==> src/rtl/shift_left.sv <==
// Registered jump-field shifter: out = {in, SHAMT'b0}, one-cycle latency.
// Define SHIFT_LEFT_JT_EN to add pc_hi and the registered 32-bit jump_target.
module shift_left #(
  parameter int IN_W  = 26,
  parameter int SHAMT = 2
) (
  input  logic                  clk,
  input  logic                  rst,
  input  logic                  en,
  input  logic [IN_W-1:0]       in,
`ifdef SHIFT_LEFT_JT_EN
  input  logic [3:0]            pc_hi,
  output logic [31:0]           jump_target,
`endif
  output logic [IN_W+SHAMT-1:0] out,
  output logic                  out_valid,
  output logic                  out_zero
);

  localparam int OUT_W = IN_W + SHAMT;

  // Logical shift only: the index is an unsigned word count, never sign-extended.
  function automatic logic [OUT_W-1:0] word_to_byte(input logic [IN_W-1:0] idx);
    return {idx, {SHAMT{1'b0}}};
  endfunction

  logic [OUT_W-1:0] out_p0;
  logic             vld_p0;
  logic             zero_p0;

  // Stage 0: capture on en; reset takes priority and clears everything.
  always_ff @(posedge clk) begin
    if (rst) begin
      out_p0  <= '0;
      vld_p0  <= 1'b0;
      zero_p0 <= 1'b0;
    end else if (en) begin
      out_p0  <= word_to_byte(in);
      vld_p0  <= 1'b1;
      zero_p0 <= (in == '0);
    end
  end

`ifdef SHIFT_LEFT_JT_EN
  logic [31:0] jt_p0;

  always_ff @(posedge clk) begin
    if (rst) begin
      jt_p0 <= '0;
    end else if (en) begin
      jt_p0 <= {pc_hi, word_to_byte(in)};
    end
  end

  assign jump_target = jt_p0;
`endif

  assign out       = out_p0;
  assign out_valid = vld_p0;
  assign out_zero  = zero_p0;

endmodule

==> config.mk <==
export PLATFORM = asap7
export DESIGN_NAME = shift_left
export DESIGN_NICKNAME = d
export VERILOG_FILES = /design/src/rtl/shift_left.sv
export SDC_FILE = /design/constraint.sdc
export NUM_CORES = 1
export LEC_CHECK = 0
export BUFFER_PORTS_ARGS = -buffer_cell BUFx2_ASAP7_75t_R
export CORE_UTILIZATION = 51
export CORNER = BC
export CTS_CLUSTER_SIZE = 12
export DETAILED_ROUTE_END_ITERATION = 10
export GPL_ROUTABILITY_DRIVEN = 0
export PLACE_DENSITY = 0.85
export SLEW_MARGIN = 20
export SYNTH_ARGS = -nofsm -noshare
export SYNTH_HDL_FRONTEND = slang
export SYNTH_SLANG_ARGS = --single-unit
==> constraint.sdc <==
# times in ps, capacitances in fF
create_clock -name clk -period 310 [get_ports clk]
set_input_delay 46.5 -clock clk [delete_from_list [all_inputs] [get_ports clk]]
set_output_delay 46.5 -clock clk [all_outputs]
set_load 1 [all_outputs]
==> asap7_excerpts/config.mk <==
# Some lines of asap7/config.mk
# A value set with ?= is a default, which the design's own settings replace.
export DONT_USE_CELLS          = *x1p*_ASAP7* *xp*_ASAP7*
export DONT_USE_CELLS          += SDF* ICG*
export MIN_ROUTING_LAYER       ?= M2
export MIN_CLK_ROUTING_LAYER   ?= M4
export MAX_ROUTING_LAYER       ?= M7
==> asap7_excerpts/tech.lef <==
# Some lines of asap7/lef/asap7_tech_1x_201209.lef
LAYER M2
  TYPE ROUTING ;
  DIRECTION HORIZONTAL ;
  WIDTH 0.018 ;
  PITCH 0.045 0.036 ;
END M2
LAYER M3
  TYPE ROUTING ;
  DIRECTION VERTICAL ;
  PITCH 0.036 ;
  WIDTH 0.018 ;
END M3
LAYER M4
  TYPE ROUTING ;
  DIRECTION HORIZONTAL ;
  PITCH 0.048 ;
  WIDTH 0.024 ;
END M4
LAYER M5
  TYPE ROUTING ;
  DIRECTION VERTICAL ;
  PITCH 0.048 ;
  WIDTH 0.024 ;
END M5
LAYER M6
  TYPE ROUTING ;
  DIRECTION HORIZONTAL ;
  PITCH 0.064 ;
  WIDTH 0.032 ;
END M6
LAYER M7
  TYPE ROUTING ;
  DIRECTION VERTICAL ;
  PITCH 0.064 ;
  WIDTH 0.032 ;
  TYPE ROUTING ;
  DIRECTION VERTICAL ;
END M7
# Some lines of asap7/lef/asap7sc7p5t_28_R_1x_220121a.lef
SITE asap7sc7p5t
  CLASS CORE ;
  SIZE 0.054 BY 0.270 ;
END asap7sc7p5t
==> asap7_excerpts/setRC.tcl <==
# Some lines of asap7/setRC.tcl
# kohm/um and fF/um, for estimates until the routed wires are extracted.
set_layer_rc -layer M2 -resistance 4.62311E-02 -capacitance 1.84542E-01
set_layer_rc -layer M3 -resistance 3.63251E-02 -capacitance 1.53955E-01
set_layer_rc -layer M4 -resistance 2.03083E-02 -capacitance 1.89434E-01
set_layer_rc -layer M5 -resistance 1.93005E-02 -capacitance 1.71593E-01
set_layer_rc -layer M6 -resistance 1.18619E-02 -capacitance 1.76146E-01
set_layer_rc -layer M7 -resistance 1.25311E-02 -capacitance 1.47030E-01
set_wire_rc -signal -resistance 3.23151E-02 -capacitance 1.73323E-01
set_wire_rc -clock -resistance 5.13971E-02 -capacitance 1.44549E-01
==> asap7_excerpts/cells.lib <==
/* An excerpt, not the whole library; the values are those that the flow read. It holds, for a
   selection of cell families, the type with the most total area after synthesis of the first run.
   Some cells of the worst setup path after synthesis of the first run are included. Some of that
   path's arcs have their delay table, with only the index points near the path's slews and loads.
   All files have the units and conditions of the first. Everything else is left out. */
/* asap7/lib/NLDM/asap7sc7p5t_INVBUF_RVT_FF_nldm_220122.lib.gz */
library (asap7sc7p5t_INVBUF_RVT_FF_nldm_211120) {
  delay_model : table_lookup;
  capacitive_load_unit (1,ff);
  leakage_power_unit : "1pW";
  time_unit : "1ps";
  voltage_unit : "1V";
  nom_temperature : 0;
  nom_voltage : 0.77;
  operating_conditions (PVT_0P77V_0C) {
    process : 1;
    temperature : 0;
    voltage : 0.77;
  }
  cell (BUFx2_ASAP7_75t_R) {
    area : 0.0729;
    leakage_power () {
      value : 86.9786;
    }
    pin (Y) {
      direction : output;
      function : "A";
    }
    pin (A) {
      direction : input;
      capacitance : 0.577042;
      rise_capacitance : 0.577042;
      fall_capacitance : 0.576706;
    }
  }
  cell (INVx1_ASAP7_75t_R) {
    area : 0.04374;
    leakage_power () {
      value : 32.6162;
    }
    pin (Y) {
      direction : output;
      function : "!A";
    }
    pin (A) {
      direction : input;
      capacitance : 0.683716;
      rise_capacitance : 0.683678;
      fall_capacitance : 0.683716;
    }
  }
}
/* asap7/lib/NLDM/asap7sc7p5t_OA_RVT_FF_nldm_211120.lib.gz */
library (asap7sc7p5t_OA_RVT_FF_nldm_211120) {
  lu_table_template (delay_template_7x7_x1) {
    variable_1 : input_net_transition;
    variable_2 : total_output_net_capacitance;
  }
  cell (OA211x2_ASAP7_75t_R) {
    area : 0.11664;
    leakage_power () {
      value : 109.87;
    }
    pin (Y) {
      direction : output;
      function : "(A1 * B * C) + (A2 * B * C)";
    }
    pin (A1) {
      direction : input;
      capacitance : 0.541166;
      rise_capacitance : 0.536639;
      fall_capacitance : 0.541166;
    }
    pin (A2) {
      direction : input;
      capacitance : 0.570419;
      rise_capacitance : 0.570067;
      fall_capacitance : 0.570419;
    }
    pin (B) {
      direction : input;
      capacitance : 0.437017;
      rise_capacitance : 0.437017;
      fall_capacitance : 0.430291;
    }
    pin (C) {
      direction : input;
      capacitance : 0.447261;
      rise_capacitance : 0.447261;
      fall_capacitance : 0.439142;
    }
  }
  cell (OAI21x1_ASAP7_75t_R) {
    area : 0.11664;
    pin (Y) {
      direction : output;
      function : "(!A1 * !A2) + (!B)";
      timing () {
        related_pin : "A1";
        timing_sense : negative_unate;
        timing_type : combinational;
        cell_rise (delay_template_7x7_x1) {
          index_1 ("10, 20");
          index_2 ("0.72, 1.44, 2.88");
          values ( \
            "9.12952, 11.0154, 14.7337", \
            "11.6419, 13.9745, 17.9575" \
          );
        }
      }
    }
    pin (A1) {
      direction : input;
      capacitance : 1.23921;
      rise_capacitance : 1.23921;
      fall_capacitance : 1.22492;
    }
    pin (A2) {
      direction : input;
      capacitance : 1.07892;
      rise_capacitance : 1.07761;
      fall_capacitance : 1.07892;
    }
    pin (B) {
      direction : input;
      capacitance : 1.37889;
      rise_capacitance : 1.37827;
      fall_capacitance : 1.37889;
    }
  }
}
/* asap7/lib/NLDM/asap7sc7p5t_SIMPLE_RVT_FF_nldm_211120.lib.gz */
library (asap7sc7p5t_SIMPLE_RVT_FF_nldm_250407) {
  lu_table_template (delay_template_7x7) {
    variable_1 : input_net_transition;
    variable_2 : total_output_net_capacitance;
  }
  cell (NAND2x1_ASAP7_75t_R) {
    area : 0.08748;
    cell_leakage_power : 73.0228;
    leakage_power () {
      value : 73.0228;
    }
    pin (Y) {
      direction : output;
      function : "(!A) + (!B)";
    }
    pin (A) {
      direction : input;
      capacitance : 1.07898;
      rise_capacitance : 1.07898;
      fall_capacitance : 1.04531;
    }
    pin (B) {
      direction : input;
      capacitance : 1.08055;
      rise_capacitance : 1.07894;
      fall_capacitance : 1.08055;
    }
  }
  cell (OR4x1_ASAP7_75t_R) {
    area : 0.10206;
    pin (Y) {
      direction : output;
      function : "(A) + (B) + (C) + (D)";
      timing () {
        related_pin : "D";
        timing_sense : positive_unate;
        timing_type : combinational;
        cell_fall (delay_template_7x7) {
          index_1 ("5, 10");
          index_2 ("0.72, 1.44");
          values ( \
            "25.4774, 28.3551", \
            "26.2724, 29.148" \
          );
        }
      }
    }
    pin (A) {
      direction : input;
      capacitance : 0.65693;
      rise_capacitance : 0.65693;
      fall_capacitance : 0.65538;
    }
    pin (B) {
      direction : input;
      capacitance : 0.613645;
      rise_capacitance : 0.602144;
      fall_capacitance : 0.613645;
    }
    pin (C) {
      direction : input;
      capacitance : 0.612334;
      rise_capacitance : 0.599666;
      fall_capacitance : 0.612334;
    }
    pin (D) {
      direction : input;
      capacitance : 0.630443;
      rise_capacitance : 0.61667;
      fall_capacitance : 0.630443;
    }
  }
  cell (OR5x1_ASAP7_75t_R) {
    area : 0.11664;
    pin (Y) {
      direction : output;
      function : "(A) + (B) + (C) + (D) + (E)";
      timing () {
        related_pin : "D";
        timing_sense : positive_unate;
        timing_type : combinational;
        cell_fall (delay_template_7x7) {
          index_1 ("5, 10, 20");
          index_2 ("0.72, 1.44");
          values ( \
            "31.0154, 34.1902", \
            "31.9488, 35.1254", \
            "33.6021, 36.7786" \
          );
        }
      }
      timing () {
        related_pin : "E";
        timing_sense : positive_unate;
        timing_type : combinational;
        cell_fall (delay_template_7x7) {
          index_1 ("5, 10");
          index_2 ("0.72, 1.44");
          values ( \
            "31.5083, 34.6834", \
            "32.3439, 35.5111" \
          );
        }
      }
    }
    pin (A) {
      direction : input;
      capacitance : 0.56734;
      rise_capacitance : 0.56734;
      fall_capacitance : 0.565436;
    }
    pin (B) {
      direction : input;
      capacitance : 0.522478;
      rise_capacitance : 0.511084;
      fall_capacitance : 0.522478;
    }
    pin (C) {
      direction : input;
      capacitance : 0.520474;
      rise_capacitance : 0.508527;
      fall_capacitance : 0.520474;
    }
    pin (D) {
      direction : input;
      capacitance : 0.52088;
      rise_capacitance : 0.508005;
      fall_capacitance : 0.52088;
    }
    pin (E) {
      direction : input;
      capacitance : 0.561649;
      rise_capacitance : 0.547954;
      fall_capacitance : 0.561649;
    }
  }
}
/* asap7/lib/NLDM/asap7sc7p5t_SEQ_RVT_FF_nldm_220123.lib */
library (asap7sc7p5t_SEQ_RVT_FF_nldm_220123) {
  cell (DFFHQNx1_ASAP7_75t_R) {
    area : 0.2916;
    leakage_power () {
      value : 150.698;
    }
    pin (QN) {
      direction : output;
      function : "IQN";
    }
    pin (CLK) {
      direction : input;
      capacitance : 0.52201;
      rise_capacitance : 0.517449;
      fall_capacitance : 0.52201;
    }
    pin (D) {
      direction : input;
      capacitance : 0.62135;
      rise_capacitance : 0.62135;
      fall_capacitance : 0.619256;
    }
    ff (IQN,IQNN) {
      clocked_on : "CLK";
      next_state : "!D";
    }
  }
}
* After elaboration in Yosys (flattened, before gate mapping)
Index checks and enable logic that the tools add are counted.
** Storage, ports and cells
- Register bits after elaboration :: 28
- Bits of input ports :: 29
- Word-level logic and storage cells :: 4
** Operators by class
- Reduce and logical (&&, ||, !) cells :: 1
** Operator list (count)
- 26-bit logical NOT :: 1

* Depth between registers and ports, before layout
Gate-level depths: netlist of the first run.
- Depth after elaboration :: 1
- Depth in mapped cells :: 4
- Gate-level depth less buffers :: 4

* Worst setup path after synthesis of the first run
No wires, ideal clock.
- Kind :: input to register
- Start :: in in[18]
- End :: reg zero_p0, in the netlist out_zero
- Arrival :: 146.0 ps
- Required time :: 295.0 ps
- Slack :: 149.1 ps
- Cell stages on the path :: 4
- Buffers on the path :: 0
- Cell sequence :: OR4x1 OR5x1 OR5x1 OAI21x1
** On the way
- Longest elaborated chain between the ends :: 1
** RTL lines
- from (decl) :: RTL line 10 : input logic [IN_W-1:0] in,
- 26-bit logical NOT :: RTL line 40 : zero_p0 <= (in == '0);
- to (signal assigned) :: RTL line 40
- to (decl) :: RTL line 29 : logic zero_p0;
Every way passes these cells.
A chain may end at the register's enable or synchronous reset.

* Final worst setup path of the first run
- Start :: reg out_p0[17], in the netlist out[17]
- End :: out out[17]
** RTL lines
- from (decl) :: RTL line 27 : logic [OUT_W-1:0] out_p0;
- from (signal assigned) :: RTL line 38 : out_p0 <= word_to_byte(in);
- to (decl) :: RTL line 15 : output logic [IN_W+SHAMT-1:0] out,
No word-level cell between the ends.

* Cells and area after synthesis of the first run, for the excerpt's cell types
** Instances and area
- DFFHQNx1 :: count 28, area of all instances 8.165 sq um
- OA211x2 :: count 26, area of all instances 3.033 sq um
- NAND2x1 :: count 25, area of all instances 2.187 sq um
- INVx1 :: count 30, area of all instances 1.312 sq um
- BUFx2 :: count 9, area of all instances 0.656 sq um
- OR5x1 :: count 4, area of all instances 0.467 sq um
- OR4x1 :: count 3, area of all instances 0.306 sq um
- OAI21x1 :: count 1, area of all instances 0.117 sq um
- types not in the excerpt (4) :: count 4, area of all instances 0.364 sq um
- all cells :: count 130, area of all instances 16.607 sq um

* Slew, load and delay along the worst setup path after synthesis of the first run
No wires, ideal clock.
** Start of the path
- Kind :: input to register
- Input arrival :: 46.5 ps
** Arc by arc
- OR4x1 :: arc D -> Y, edges fall -> fall, input slew 0.0 ps, load capacitance 0.56 fF, cell delay 24.0 ps
- OR5x1 :: arc E -> Y, edges fall -> fall, input slew 9.1 ps, load capacitance 0.52 fF, cell delay 31.3 ps
- OR5x1 :: arc D -> Y, edges fall -> fall, input slew 10.2 ps, load capacitance 1.22 fF, cell delay 34.2 ps
- OAI21x1 :: arc A1 -> Y, edges fall -> rise, input slew 14.1 ps, load capacitance 0.62 fF, cell delay 9.9 ps
** At the end point
- Arrival :: 146.0 ps
- Required time :: 295.0 ps
- Slack :: 149.1 ps

==> results.cfg, run 1 <==
[synthesis]
synth_cells = 130
yosysWarningCount = 1
synthDistinctLibCells = 12
synth_seq_cells = 28
syn-cell-area_um2 = 16.6
seq_area_frac_synth_pct = 49.2
avgSynthCellArea_um2 = 0.128

[route]
ant_nets = 0
wire_per_inst_um = 1.44
vias = 1252
viasPerCell = 5.61
drt-initial-drc-count = 45
wl_um = 321
drt_pre_antenna_iters = 2
drc = 0

[worst_setup_path]
worst_setup_path_start_kind = register
r2r-start = out_zero
path_cells = INVx1, BUFx2
path_max_fanout = 2
critPathMaxStageDelay_ps = 45
worst-r2r-setup-slack_ps = 227
endpoint_kind = output pin
r2r-end = out_zero
crit_arrival_ps = 105
worstSetupPathType = register to output pin
ff2ff_path_depth = 2
crit_required_ps = 264
critPathSlowestCell = DFFHQNx1

[placed_design]
postPlaceCellArea_um2 = 21.4
dp.final_hpwl_um = 263
dp.cells = 220
port_buffers = 56

[cts]
cts_tree = built
postCtsResizedCells = 0
max-clock-path-buffers = 2
cts_inserted_buffers = 3
root_buffer = BUFx2
numClockSinks = 28
ctsHoldBuffers = 0
clk_pin_slew_ps = 32
htreeDepth = 1
clkLatencyLatePin_ps = 36
cts_setup_buffers = 0

[sta]
fmax_mhz = 6600
setup_tns_ps = 0
rsz0062_at_grt = false
hold_viol_final = 0
layout_min_cycle_time_ps = 152
skew_ps = 0
setup_violations = 0
slew_violations = 0
max_slew.worst_pin.slew_ps = 98.9
post-route-period-util_pct = 48.9
slew_headroom_pct = 69.1

[finish]
final_common_cell = BUFx2
layout_common_cells = BUFx2, INVx1, DFFHQNx1
areaGrowthSynthToFinish_pct = 30.3
instances_no_fill = 223
diodes = 0
nets = 214
fillers = 181
drive_gt1_share_pct = 49.2
postLayoutCoreUtil_pct = 70.7
stdcell_area_um2 = 21.6

[grt]
m3_usage_pct = 13.6
track_usage_pct = 6.91
m4_usage_pct = 2.73
top_usage_layer = M3
first_global_vias = 1313
globalRoute.totalOverflow = 0
m2_usage_pct = 12.7
grt_pass1_wl_um = 533
grt_max_degree = 30

[floorplan]
die_w_um = 7.71
die_y_um = 7.71
rows = 20
dieArea_um2 = 59.4
ios = 59
core_area_um2 = 30.6
start_util_pct = 54.2

[min_path]
min_delay_worst_endpoint = out_zero
worst_hold_startpoint = en
min_path_type = input pin to register
whs_path_depth = 3

[run_status]
status = completed

[pwr]
worst_ir_drop_vdd_v = 0.00633
power_density_nw_per_um2 = 11600
power_leakage_nw = 12.1

[flow_run]
drv_cap = 0
[area by class of cell]
| type | count | area, um^2 | area share, % |
|---|---|---|---|
| clock buffer | 3 | 0.219 | 1.01 |
| inverter | 30 | 1.31 | 6.06 |
| timing repair buffer | 58 | 4.26 | 19.7 |
| tie | 2 | 0.0875 | 0.404 |
| sequential | 28 | 8.16 | 37.7 |
| multi-input combinational | 62 | 6.43 | 29.7 |
| tap | 40 | 1.17 | 5.39 |
[synthesized netlist by cell type]
master / instances / area share [%]
NAND2x1: 25 / 13
BUFx2: 9 / 4.0
TIELOx1: 1 / 0.26
OA211x2: 26 / 18
OR2x4: 1 / 0.70
OR3x2: 1 / 0.61
OAI21x1: 1 / 0.70
OA21x2: 1 / 0.61
OR4x1: 3 / 1.8
INVx1: 30 / 7.9
OR5x1: 4 / 2.8
DFFHQNx1: 28 / 49
[report_power, final]
group          switching [mW]  internal, mW
Sequential            0.00622         0.144
Combinational          0.0212        0.0284
Clock                  0.0380        0.0134
[per-stage QoR]
step                hold WS, ps  total power [mW]  worst slack (ps)
finish                     24.7             0.252               158
global route               22.8             0.259               153
CTS                        24.4             0.253               158
detailed placement         44.8             0.206               119
global placement           45.4             0.205               121
floorplan                  43.0             0.184               149
[worst max path at each step]
stage	start	endpoint	slack, ps	cells past startpoint
2_1_floorplan	in[18]	out_zero	149	4
6_report	out[17]	out[17]	158	2
3_5_place_dp	en	out_zero	119	6
4_1_cts	out[17]	out[17]	158	2
3_3_place_gp	en	out_zero	121	6
5_1_grt	out[12]	out[12]	153	2
[worst max-delay path: cells and delay by family (launching register included)]
kind     cells  cell delay [ps]
buf+inv      2               23
flops        1               45
[sequential cells by signal (all words and copies together) (netlist names)]
signal     flops
out_zero       1
out_valid      1
out           26
[per-layer routing]
metal  up-vias  wire length, um
M7           -                0
M6           0                0
M5           0               36
M4          37               30
M3          73              146
M2         615              106
M1         527                -
[kinds of logic (layout without fill, tap and decap cells)]
family	count (synthesis)	in the layout	synth area share (%)
AND/OR/NAND/NOR	34	34	19.1
buffers and inverters	39	91	11.9
flip-flops	28	28	49.2
AO/OA/AOI/OAI	28	28	19.6
other	1	2	0.263
No activity file was read; power rests on OpenSTA's default activity.
==> run 2: changes to the inputs <==
- CORE_UTILIZATION: 51 -> 43
- PLACE_DENSITY: 0.85 -> 0.77
- clock period: 310 -> 125 ps (I/O delays scaled with it)
==> results.cfg, run 2 (same netlist as run 1, synthesis figures left out) <==
[cts]
htreeDepth = 1
max-clock-path-buffers = 2
numClockSinks = 28
cts_inserted_buffers = 3
root_buffer = BUFx2
clk_pin_slew_ps = 35
cts_tree = built
clkLatencyLatePin_ps = 38

[run_status]
status = completed

[route]
drt_pre_antenna_iters = 4
viasPerCell = 5.38
vias = 1490
wire_per_inst_um = 1.35
ant_nets = 0
drt-initial-drc-count = 21
wl_um = 373
drc = 0

[floorplan]
core_area_um2 = 36.6
start_util_pct = 45.4
die_w_um = 8.21
rows = 22
die_y_um = 8.21
dieArea_um2 = 67.5
ios = 59

[finish]
instances_no_fill = 277
diodes = 0
largest_register_ffs = 26
drive_gt1_share_pct = 60.1
nets = 263
areaGrowthSynthToFinish_pct = 57.6
stdcell_area_um2 = 26.2
fillers = 182
postLayoutCoreUtil_pct = 71.6
final_common_cell = BUFx2
layout_common_cells = BUFx2, BUFx3, INVx1

[placed_design]
dp.final_hpwl_um = 273
dp_slack_ps = -11.9
port_buffers = 56
dp.cells = 227
postPlaceCellArea_um2 = 21.9

[grt]
top_usage_layer = M2
grt_max_degree = 29
m4_usage_pct = 4.18
m2_usage_pct = 13.8
track_usage_pct = 6.67
grt_pass1_wl_um = 590
first_global_vias = 1398
m3_usage_pct = 12.1
globalRoute.totalOverflow = 0

[worst_setup_path]
path_max_fanout = 2
worst-r2r-setup-slack_ps = 31
ff2ff_path_depth = 3
critical_path.top_delay_family = flip-flops
critical_path.startpoint = out[19]
path_cells = INVx1, BUFx3
r2r-start = out[25]
worstSetupPathType = register to output pin
path_buf_inv = 2
r2r-end = out[25]
endpoint_kind = output pin
crit_required_ps = 106
crit_arrival_ps = 106
worst_setup_path_start_kind = register
worstSetupPathDepth = 2
critPathMaxStageDelay_ps = 45
critPathSlowestCell = DFFHQNx1
critPathCapture = out[19]

[sta]
fmax_mhz = 8040
setup_tns_ps = 0
hold_viol_final = 0
slew_violations = 0
max_slew.worst_pin.slew_ps = 35.3
hold_slack_ps = 7.27
post-route-period-util_pct = 99.5
rsz0062_at_grt = true
slew_headroom_pct = 89.0
layout_min_cycle_time_ps = 124
skew_ps = 0
setup_violations = 0
fin_ws_ps = 0.673

[pwr]
power_leakage_nw = 16.0
worst_ir_drop_vdd_v = 0.00854
finalPower_mw = 0.692
power_density_nw_per_um2 = 26400

[flow_run]
drv_cap = 0

[min_path]
min_path_type = input pin to register
## run 2: where the power goes
| group | switching (mW) | internal (mW) | leakage [nW] | total (mW) |
|---|---|---|---|---|
| clock | 0.103 | 0.0380 | 0.179 | 0.141 |
| combinational | 0.0663 | 0.112 | 11.4 | 0.179 |
| sequential | 0.0135 | 0.358 | 4.48 | 0.372 |
## run 2: worst min-delay path by stage
stage | start | to | cells after the start
CTS | en | out_valid | 3
global placement | rst | out_zero | 3
floorplan | en | out_zero | 2
global route | en | out_valid | 3
finish | en | out_valid | 3
detailed placement | rst | out_zero | 3
## run 2: worst reg2reg max path, stage delays in order, from the launching register on
cell      delay [ps]
DFFHQNx1          44
BUFx3             17
NAND2x1            8
OA211x2           20
## run 2: cell type report
cell class / count / area [um^2] / area share [%]
clock inverters: 1 / 0.0729 / 0.279
flip-flops and latches: 28 / 8.16 / 31.2
multi-input cells: 62 / 6.43 / 24.6
clock buffers: 3 / 0.219 / 0.836
repair buffers: 107 / 8.60 / 32.9
well taps: 44 / 1.28 / 4.90
inverters: 30 / 1.31 / 5.01
tie cells: 2 / 0.0875 / 0.334
## run 2: layer usage
| layer | vias to the layer above | wire (um) |
|---|---|---|
| M7 | - | 0 |
| M6 | 0 | 0 |
| M5 | 0 | 19 |
| M4 | 23 | 42 |
| M3 | 87 | 173 |
| M2 | 754 | 137 |
| M1 | 626 | - |
## run 2: timing repair
item                                   4_1_cts  5_1_grt
hold buffers                                27        0
setup buffers                                3       16
endpoints found under the hold margin       26        0
setup endpoints to repair                    4       27
gates resized for setup                      1       22
==> run 3: changes to the inputs <==
- PLACE_DENSITY: 0.77 -> 0.82
==> results.cfg, run 3 (same netlist as run 1, synthesis figures left out) <==
[cts]
numClockSinks = 28
max-clock-path-buffers = 2
clkLatencyLatePin_ps = 36
cts_inserted_buffers = 3
clk_pin_slew_ps = 31
cts_tree = built
htreeDepth = 1
root_buffer = BUFx2

[finish]
postLayoutCoreUtil_pct = 71.4
diodes = 0
drive_gt1_share_pct = 60.4
final_common_cell = BUFx2
largest_register_ffs = 26
areaGrowthSynthToFinish_pct = 57.2
nets = 266
stdcell_area_um2 = 26.1
layout_common_cells = BUFx2, BUFx3, INVx1

[floorplan]
dieArea_um2 = 67.5
die_y_um = 8.21
core_area_um2 = 36.6
ios = 59
start_util_pct = 45.4
die_w_um = 8.21
rows = 22

[sta]
hold_viol_final = 0
post-route-period-util_pct = 98.3
slew_violations = 0
max_slew.worst_pin.slew_ps = 34.2
fmax_mhz = 8140
slew_headroom_pct = 89.3
setup_violations = 0
skew_ps = 0
setup_tns_ps = 0
rsz0062_at_grt = true
layout_min_cycle_time_ps = 123

[route]
ant_nets = 0
wl_m4_um = 43
drc = 0
vias = 1484
topRoutingLayerUsed = M5
wire_per_inst_um = 1.39
wl_m3_um = 182
wl_um = 388
wl_m2_um = 143
viasPerCell = 5.32
drt_pre_antenna_iters = 3
drt-initial-drc-count = 29

[pwr]
power_density_nw_per_um2 = 25800
worst_ir_drop_vdd_v = 0.00797
power_leakage_nw = 16.0
finalPower_mw = 0.673

[worst_setup_path]
endpoint_kind = output pin
worst_setup_path_start_kind = register
path_cells = INVx1, BUFx2
critical_path.top_delay_family = flip-flops
crit_required_ps = 106
critPathSlowestCell = DFFHQNx1
crit_arrival_ps = 104
critPathMaxStageDelay_ps = 44
path_buf_inv = 2
path_max_fanout = 2
r2r-start = out_zero
critical_path.startpoint = out[19]
worstSetupPathType = register to output pin

[placed_design]
port_buffers = 56
postPlaceCellArea_um2 = 21.9
dp.final_hpwl_um = 267

[run_status]
status = completed

[grt]
globalRoute.totalOverflow = 0
grt_max_degree = 29
track_usage_pct = 6.24
first_global_vias = 1324
grt_pass1_wl_um = 548

[min_path]
min_path_type = input pin to register
worst_hold_startpoint = in[10]

[flow_run]
drv_cap = 0
## run 3: worst reg2reg max path: cells and delay by family (launching register included)
| family | cells | stage delay (ps) |
|---|---|---|
| DFF | 1 | 43 |
| and+or+nand+nor | 1 | 27 |
| buffers and inverters | 1 | 14 |
| AOI/OAI and AO/OA | 1 | 6 |
## run 3: layout make-up
cell class,instances,area (um^2)
clock buffer,3,0.219
fill,198,10.5
multi-input combinational,62,6.43
tap,44,1.28
tie,2,0.0875
timing repair buffer,110,8.62
sequential,28,8.16
inverter,30,1.31
## run 3: final timing paths
| check | to | slack (ps) | cells after the start |
|---|---|---|---|
| setup / recovery | out[19] | 2 | 2 |
| hold / removal | out[12] | 2 | 2 |
| setup reg to reg | out_zero | 30 | 3 |
| hold reg to reg | out_valid | 48 | 2 |
## run 3: metal layers
metal / GRT usage (%) / vias up
M1: - / 631
M6: 0 / 0
M3: 10.6 / 97
M7: 0 / -
M5: 2.58 / 0
M4: 3.62 / 25
M2: 14.2 / 731
## run 3: repair_timing
item	4_1_cts	5_1_grt
setup buffers	0	23
setup endpoints to repair	0	26
gates resized for setup	0	5
hold buffers	5	21
hold endpoints to repair	4	21
## run 3: metrics by stage
stage,hold WS (ps),setup WS (ps),cells
5_1_grt,0.184,-1.21,279
4_1_cts,0.0233,0.377,235
3_3_place_gp,39.0,-11.4,227
2_1_floorplan,23.6,4.22,131
6_report,1.76,2.10,279
3_5_place_dp,40.0,-12.0,227
## run 3: power by group
part	leakage [nW]	total, mW	internal [mW]	switching [mW]
Sequential	4.48	0.371	0.358	0.0128
Clock	0.130	0.125	0.0331	0.0915
Combinational	11.3	0.178	0.110	0.0674
